### src/rtl/in_chunks_pkg.sv
// Shared constants and helpers for the nibble-stream word assembler.
package in_chunks_pkg;

    localparam int unsigned CHUNK_W    = 4;
    localparam int unsigned WORD_W_DEF = 8;
    localparam int unsigned DEPTH_DEF  = 4;

    typedef logic [CHUNK_W-1:0] chunk_t;

    // Bits needed to count 0..n-1, never less than one.
    function automatic int unsigned cnt_width(input int unsigned n);
        int unsigned w;
        w = 1;
        while ((32'd1 << w) < n) begin
            w = w + 1;
        end
        return w;
    endfunction

endpackage

### src/rtl/in_chunks_if.sv
// Chunk input stream and assembled-word output handshake of in_chunks.
interface in_chunks_if
    import in_chunks_pkg::*;
#(
    parameter int unsigned WORD_W = WORD_W_DEF
);

    logic              in_valid;
    chunk_t            in_bits;
    logic              in_last;
    logic              word_valid;
    logic [WORD_W-1:0] word_data;
    logic              word_last;
    logic              word_ready;

    // master is the environment: chunk producer and word consumer
    modport master (
        output in_valid, in_bits, in_last, word_ready,
        input  word_valid, word_data, word_last
    );

    modport slave (
        input  in_valid, in_bits, in_last, word_ready,
        output word_valid, word_data, word_last
    );

endinterface

### src/rtl/in_chunks_chunk_fifo.sv
// Small word FIFO with wrap-bit pointers and a registered head (first-word fall-through).
module chunk_fifo #(
    parameter int unsigned W     = 9,
    parameter int unsigned DEPTH = 4
) (
    input  logic         clk,
    input  logic         rst_n,
    input  logic         wr_en,
    input  logic [W-1:0] wr_data,
    input  logic         rd_en,
    output logic [W-1:0] rd_data,
    output logic         full,
    output logic         empty
);

    localparam int unsigned AW = $clog2(DEPTH);
    localparam int unsigned PW = AW + 1;

    logic [PW-1:0] wr_ptr;
    logic [PW-1:0] rd_ptr;
    logic [PW-1:0] wr_ptr_n;
    logic [PW-1:0] rd_ptr_n;
    logic [W-1:0]  mem [DEPTH];
    logic [W-1:0]  head_q;
    logic          do_push;
    logic          do_pop;

    assign empty = (wr_ptr == rd_ptr);
    assign full  = (wr_ptr[AW] != rd_ptr[AW]) && (wr_ptr[AW-1:0] == rd_ptr[AW-1:0]);

    // A full FIFO still accepts a write when the head leaves in the same cycle.
    assign do_pop  = rd_en & ~empty;
    assign do_push = wr_en & (~full | do_pop);

    always_comb begin
        rd_ptr_n = rd_ptr + PW'(do_pop);
        wr_ptr_n = wr_ptr + PW'(do_push);
    end

    // Pointers and head register; head bypasses memory when the new head is being written now.
    always_ff @(posedge clk or negedge rst_n) begin
        if (!rst_n) begin
            wr_ptr <= '0;
            rd_ptr <= '0;
            head_q <= '0;
        end else begin
            wr_ptr <= wr_ptr_n;
            rd_ptr <= rd_ptr_n;
            if (wr_ptr_n != rd_ptr_n) begin
                if (do_push && (rd_ptr_n == wr_ptr)) begin
                    head_q <= wr_data;
                end else begin
                    head_q <= mem[rd_ptr_n[AW-1:0]];
                end
            end
        end
    end

    // Storage array; every slot is written before it can become the head.
    always_ff @(posedge clk) begin
        if (do_push) begin
            mem[wr_ptr[AW-1:0]] <= wr_data;
        end
    end

    assign rd_data = head_q;

endmodule

### src/rtl/in_chunks.sv
// Assembles MS-first nibble chunks into words, queues them, and flags framing/overflow faults.
module in_chunks
    import in_chunks_pkg::*;
#(
    parameter int unsigned WORD_W = WORD_W_DEF,
    parameter int unsigned DEPTH  = DEPTH_DEF
) (
    input  logic        clk,
    input  logic        rst_n,
    in_chunks_if.slave  bus,
    output logic        frame_err,
    output logic        overflow
);

    localparam int unsigned CHUNKS = WORD_W / CHUNK_W;
    localparam int unsigned CNT_W  = cnt_width(CHUNKS);
    localparam int unsigned ENT_W  = WORD_W + 1;

    logic [CNT_W-1:0]  cnt;
    logic [WORD_W-1:0] asm_q;
    logic [WORD_W-1:0] push_word;
    logic [ENT_W-1:0]  rd_entry;
    logic              word_end;
    logic              push_req;
    logic              pop;
    logic              fifo_full;
    logic              fifo_empty;
    logic              bad_last;

    assign word_end  = (cnt == CNT_W'(CHUNKS - 1));
    assign push_req  = bus.in_valid & word_end;
    assign push_word = {asm_q[WORD_W-CHUNK_W-1:0], bus.in_bits};
    assign bad_last  = bus.in_valid & bus.in_last & ~word_end;
    assign pop       = ~fifo_empty & bus.word_ready;

    // Chunk counter and shift-in assembly register; a misplaced in_last realigns to a fresh word.
    always_ff @(posedge clk or negedge rst_n) begin
        if (!rst_n) begin
            cnt   <= '0;
            asm_q <= '0;
        end else if (bus.in_valid) begin
            if (word_end || bus.in_last) begin
                cnt <= '0;
            end else begin
                cnt <= cnt + CNT_W'(1);
            end
            if (bad_last) begin
                asm_q <= '0;
            end else begin
                asm_q <= push_word;
            end
        end
    end

    // Sticky fault flags, cleared only by reset.
    always_ff @(posedge clk or negedge rst_n) begin
        if (!rst_n) begin
            frame_err <= 1'b0;
            overflow  <= 1'b0;
        end else begin
            if (bad_last) begin
                frame_err <= 1'b1;
            end
            if (push_req && fifo_full && !pop) begin
                overflow <= 1'b1;
            end
        end
    end

    chunk_fifo #(
        .W     (ENT_W),
        .DEPTH (DEPTH)
    ) u_fifo (
        .clk     (clk),
        .rst_n   (rst_n),
        .wr_en   (push_req),
        .wr_data ({bus.in_last, push_word}),
        .rd_en   (pop),
        .rd_data (rd_entry),
        .full    (fifo_full),
        .empty   (fifo_empty)
    );

    // The last marker travels as the top bit of each FIFO entry.
    assign bus.word_valid = ~fifo_empty;
    assign bus.word_last  = rd_entry[WORD_W];
    assign bus.word_data  = rd_entry[WORD_W-1:0];

endmodule

### src/flat_wrapper.sv
// flat-port wrapper written by rule: the top's interface ports become plain ports
module in_chunks_flat import in_chunks_pkg::*;
#(
    parameter int unsigned WORD_W = WORD_W_DEF,
    parameter int unsigned DEPTH  = DEPTH_DEF
)
  (clk, rst_n, frame_err, overflow, bus_in_valid, bus_in_bits, bus_in_last, bus_word_ready, bus_word_valid, bus_word_data, bus_word_last);
  in_chunks_if #(.WORD_W(WORD_W)) bus_i ();
  input  logic clk;
  input  logic rst_n;
  output logic frame_err;
  output logic overflow;
  input wire logic [$bits(bus_i.in_valid)-1:0] bus_in_valid;
  input wire logic [$bits(bus_i.in_bits)-1:0] bus_in_bits;
  input wire logic [$bits(bus_i.in_last)-1:0] bus_in_last;
  input wire logic [$bits(bus_i.word_ready)-1:0] bus_word_ready;
  output wire logic [$bits(bus_i.word_valid)-1:0] bus_word_valid;
  output wire logic [$bits(bus_i.word_data)-1:0] bus_word_data;
  output wire logic [$bits(bus_i.word_last)-1:0] bus_word_last;
  assign bus_i.in_valid = bus_in_valid;
  assign bus_i.in_bits = bus_in_bits;
  assign bus_i.in_last = bus_in_last;
  assign bus_i.word_ready = bus_word_ready;
  assign bus_word_valid = bus_i.word_valid;
  assign bus_word_data = bus_i.word_data;
  assign bus_word_last = bus_i.word_last;
  in_chunks #(.WORD_W(WORD_W), .DEPTH(DEPTH)) u_core (.clk(clk), .rst_n(rst_n), .bus(bus_i), .frame_err(frame_err), .overflow(overflow));
endmodule
### config.mk
export PLATFORM = asap7
export DESIGN_NAME = in_chunks_flat
export DESIGN_NICKNAME = d
export VERILOG_FILES = /design/src/rtl/in_chunks_pkg.sv /design/src/rtl/in_chunks_if.sv /design/src/rtl/in_chunks_chunk_fifo.sv /design/src/rtl/in_chunks.sv /design/src/flat_wrapper.sv
export SDC_FILE = /design/constraint.sdc
export NUM_CORES = 1
export LEC_CHECK = 0
export ABC_AREA = 0
export ABC_CLOCK_PERIOD_IN_PS = 412
export BUFFER_PORTS_ARGS = -buffer_cell BUFx2_ASAP7_75t_R
export CAP_MARGIN = 20
export CORE_UTILIZATION = 39
export CORNER = BC
export DETAILED_ROUTE_END_ITERATION = 12
export HOLD_SLACK_MARGIN = 6.0
export PLACE_DENSITY = 0.55
export SETUP_SLACK_MARGIN = 10.0
export SLEW_MARGIN = 15
export SYNTH_ARGS = -nofsm -noshare
export SYNTH_HDL_FRONTEND = slang
export SYNTH_SLANG_ARGS = --single-unit
### constraint.sdc
# times in ps, capacitances in fF
create_clock -name clk -period 412 [get_ports clk]
set_clock_uncertainty 15 [all_clocks]
set_input_delay 20.6 -clock clk [delete_from_list [all_inputs] [get_ports clk]]
set_output_delay 20.6 -clock clk [all_outputs]
set_load 2 [all_outputs]
==> summary.txt <==
Power and ir drop
  – Fraction of power consumed by sequential logic: 33.5%
  – Combinational share of power: ~56%
  – Power per Cell Area: 28000 mW/mm²
  – NetSw: 0.000554 W
  – Proportion of total power due to net switching: about two fifths
  – Leakage: 26.9 nW
  – Worst IR drop on VDD: around 0.0084 V
  – Internal power of the cells: 0.000883 W
  – Clk network pwr share: 10.6%

Yosys
  – Part of the Yosys area used for sequential elements: 42.1%
  – Most used flip-flop cell after synthesis: DFFHQNx1_ASAP7_75t_R
  – Unique cell type count in the Yosys netlist: 34
  – Synthesized cell area: around 45 µm²
  – Fraction of registers with async set or reset after synthesis: a little under two fifths
  – Warnings from Yosys: 1
  – Per-instance average area after synthesis: between 0.1 and 0.15 µm²
  – Post-Synthesis Cells: approximately 320
  – Flip-flop and latch count after synthesis: 58

STA
  – Transition at the pin with the smallest max-transition slack: 128 ps
  – Sum Neg Setup Slack: 0 ps
  – Total of endpoints with negative setup slack in the final report: 0
  – Number of hold violations in the final report: 0
  – Unrepaired setup endpoints after global routing: false
  – Final clock period utilization by the worst path: 84.8%
  – Minimum setup slack in the final design: between 60 and 70 ps
  – Relative slew margins: around 60%
  – Max Clk Rate: around 2.9 GHz
  – Pins over their slew limit: 0
  – Final critical-path required period: ~350 ps

Route
  – Final Routed Wirelength: 879 µm
  – Via count normalized by instance count: roughly 6.2
  – M2 routed wirelength after detailed routing: 380 µm
  – Topmost layer with routed signal wires: M5
  – Detailed Routing Iterations Pass 1: 3
  – M4 WL post-DR: 65 µm
  – Iter 0 DRT Violations: 80
  – Number of vias after detailed routing: ~2900
  – Remaining antenna violation count: 0
  – Routed wire length on M3: 416 µm
  – Wire length per cell: approximately 1.9 µm
  – Remaining DRCs: 0

Run status
  – Run status: finished, final reports clean

GRT
  – Number of global-route vias before repair: 2700
  – Wire length of the first global-routing pass: 1400 µm
  – Overflow left after global routing: 0
  – Total routing resource utilization after global routing: around 7%
  – Pin count of the biggest net entering global routing: 23

Critical path
  – Cell with the largest stage delay on the worst path: DFFASRHQNx1_ASAP7_75t_R
  – Reg-to-reg startpoint: u_core.u_fifo.wr_ptr[1]
  – Data arrival time of the critical path: 366 ps
  – Cell depth of the worst flop-to-flop path: 7
  – Largest fanout on the critical path: 12
  – Crit Path Class: register to register
  – Cell repeated most along the worst path: OA211x2_ASAP7_75t_R
  – Worst Setup Start Kind: register
  – Worst Setup EP: u_core.u_fifo.rd_data[4]
  – List of cells traversed by the critical path: XNOR2x1 -> AND4x2 -> OR4x1 -> OA211x2 -> OA211x2 -> NAND2x2 -> AO31x2
  – Crit-path max cell delay: 70 ps
  – Timing startpoint of the critical path: u_core.u_fifo.wr_ptr[1]
  – Sort of element at the end of the critical path: register
  – Capture instance of the worst register-to-register path: u_core.u_fifo.rd_data[4]
  – Setup slack, reg-to-reg: 63 ps
  – Required time of the worst setup path: ~430 ps

Clock network
  – Clock slew at the register clock pins of the worst setup and hold paths: 15 ps
  – Clock sink total: 58
  – Root buf cell: BUFx4_ASAP7_75t_R
  – Setup Fix Bufs, Post-CTS: 0
  – Clock latency on the worst-skew pair: 47 ps
  – Number of levels the H-tree was split into: 3
  – TritonCTS clock tree: built
  – Number of buffers on the longest clock path: 2
  – Num CTS Buffers: 9

Floorplanning
  – Effective utilization at floorplan: between 30% and 40%
  – Ports: 21
  – Core area: 112 µm²
  – Height of the chip: 12.7 µm
  – Die boundary width: 12.7 µm
  – Overall die area: 161 µm²
  – Number of placement rows: 39

Cells and area
  – Antenna Diode Count: 0
  – Synthesis-to-layout area growth: 15.0%
  – Nets: a little under 400
  – Fraction of layout cells with a size suffix above 1: between 30% and 40%

Job
  – Max-cap violations: 0

Placed design
  – # port buffers: 20
  – DP HPWL: 577 µm
  – Post-Place Worst Slack: 68.2 ps
  – Global placer's final weighted congestion: about 0.52

Worst hold path
  – Type of the most critical hold path: primary input to register
-- critical path, delay by kind of cell, from the launching register on --
family,cells,cell delay [ps]
and+or+nand+nor,3,111
AOI/OAI and AO/OA,3,102
DFF,1,70
xor gates and xnor gates,1,31
-- power groups by stage --
stage          Clock, W  Sequential [W]  Combinational (W)
2_1_floorplan         0        0.000470           0.000742
3_3_place_gp          0        0.000488           0.000790
3_5_place_dp          0        0.000488           0.000793
4_1_cts        0.000154        0.000482           0.000808
5_1_grt        0.000162        0.000488           0.000841
6_report       0.000152        0.000481           0.000804
-- kinds of logic after synthesis --
group,after synthesis,synth area share [%]
AND/OR/NAND/NOR,107,22.1
buffers and inverters,50,6.75
flip-flops,58,42.1
XOR/XNOR,13,4.76
AO/OA/AOI/OAI,89,24.1
other,1,0.0978
-- per-stage QoR --
step / utilization [%] / instance area [µm²] / hold WS, ps / power, W / cells
global route: 45.9 / 51.4 / 12.6 / 0.00149 / 465
CTS: 45.8 / 51.3 / 6.85 / 0.00144 / 464
floorplan: - / 45.6 / -11.3 / 0.00121 / 339
finish: 45.9 / 51.4 / 13.6 / 0.00144 / 465
global placement: 42.8 / 48.0 / 18.2 / 0.00128 / 422
detailed placement: 42.8 / 48.0 / 18.1 / 0.00128 / 422
-- layout by cell type (no fill, tap or decap), drive strengths merged, types with 14 or more instances in the layout --
master	instances
DFFASRHQN	22
OA21	26
NAND2	46
DFFHQN	36
AO21	26
AND3	21
TIEHI	22
NOR2	22
INV	35
BUF	63
AOI21	14
-- how the worst min path moves through the flow --
stage                     slack [ps]                        to            from  depth (start not counted)
after CTS                          7   u_core.u_fifo.rd_ptr[0]  bus_word_ready                          3
final                             14  u_core.u_fifo.rd_data[8]     bus_in_last                          6
after global routing              13  u_core.u_fifo.rd_data[8]     bus_in_last                          6
after floorplan                  -11           u_core.asm_q[0]           rst_n                          0
after detailed placement          18  u_core.u_fifo.rd_data[6]           rst_n                          1
after global placement            18  u_core.u_fifo.rd_data[6]           rst_n                          1
-- flip-flops by register name, indices dropped and copies added (netlist names) --
name / count
u_core.u_fifo.mem: 36
u_core.u_fifo.rd_data: 9
u_core.asm_q: 4
u_core.u_fifo.rd_ptr: 3
u_core.u_fifo.wr_ptr: 3
u_core.cnt: 1
u_core.frame_err: 1
u_core.overflow: 1
-- timing repair --
item	in CTS	in global routing
gates resized for setup	0	0
hold buffers	26	1
endpoints found under the hold margin	54	1
-- cells in the mapped netlist (all sizes together) (14+ instances only) --
library cell	n	area [µm²]
NAND2	46	4.08
DFFHQN	36	10.5
INV	34	1.53
AO21	26	2.27
OA21	26	2.65
DFFASRHQN	22	8.34
NOR2	22	1.98
AND3	21	1.97
BUF	16	1.49
AOI21	14	1.63
-- final cells by class --
cell class / instances / area, µm²
clock inverter: 1 / 0.0437
tie: 22 / 0.962
multi-input combinational: 209 / 22.8
tap: 78 / 2.27
clock buffer: 15 / 1.44
sequential: 58 / 18.8
timing repair buffer: 48 / 3.51
inverter: 34 / 1.53
fill: 572 / 60.6
-- metal layers --
layer	vias up	GRT usage, %
M7	-	0
M6	0	0
M5	0	2.22
M4	20	2.71
M3	120	13.1
M2	1580	16.5
M1	1164	-
Note: power is estimated with default switching activity, not from simulation.
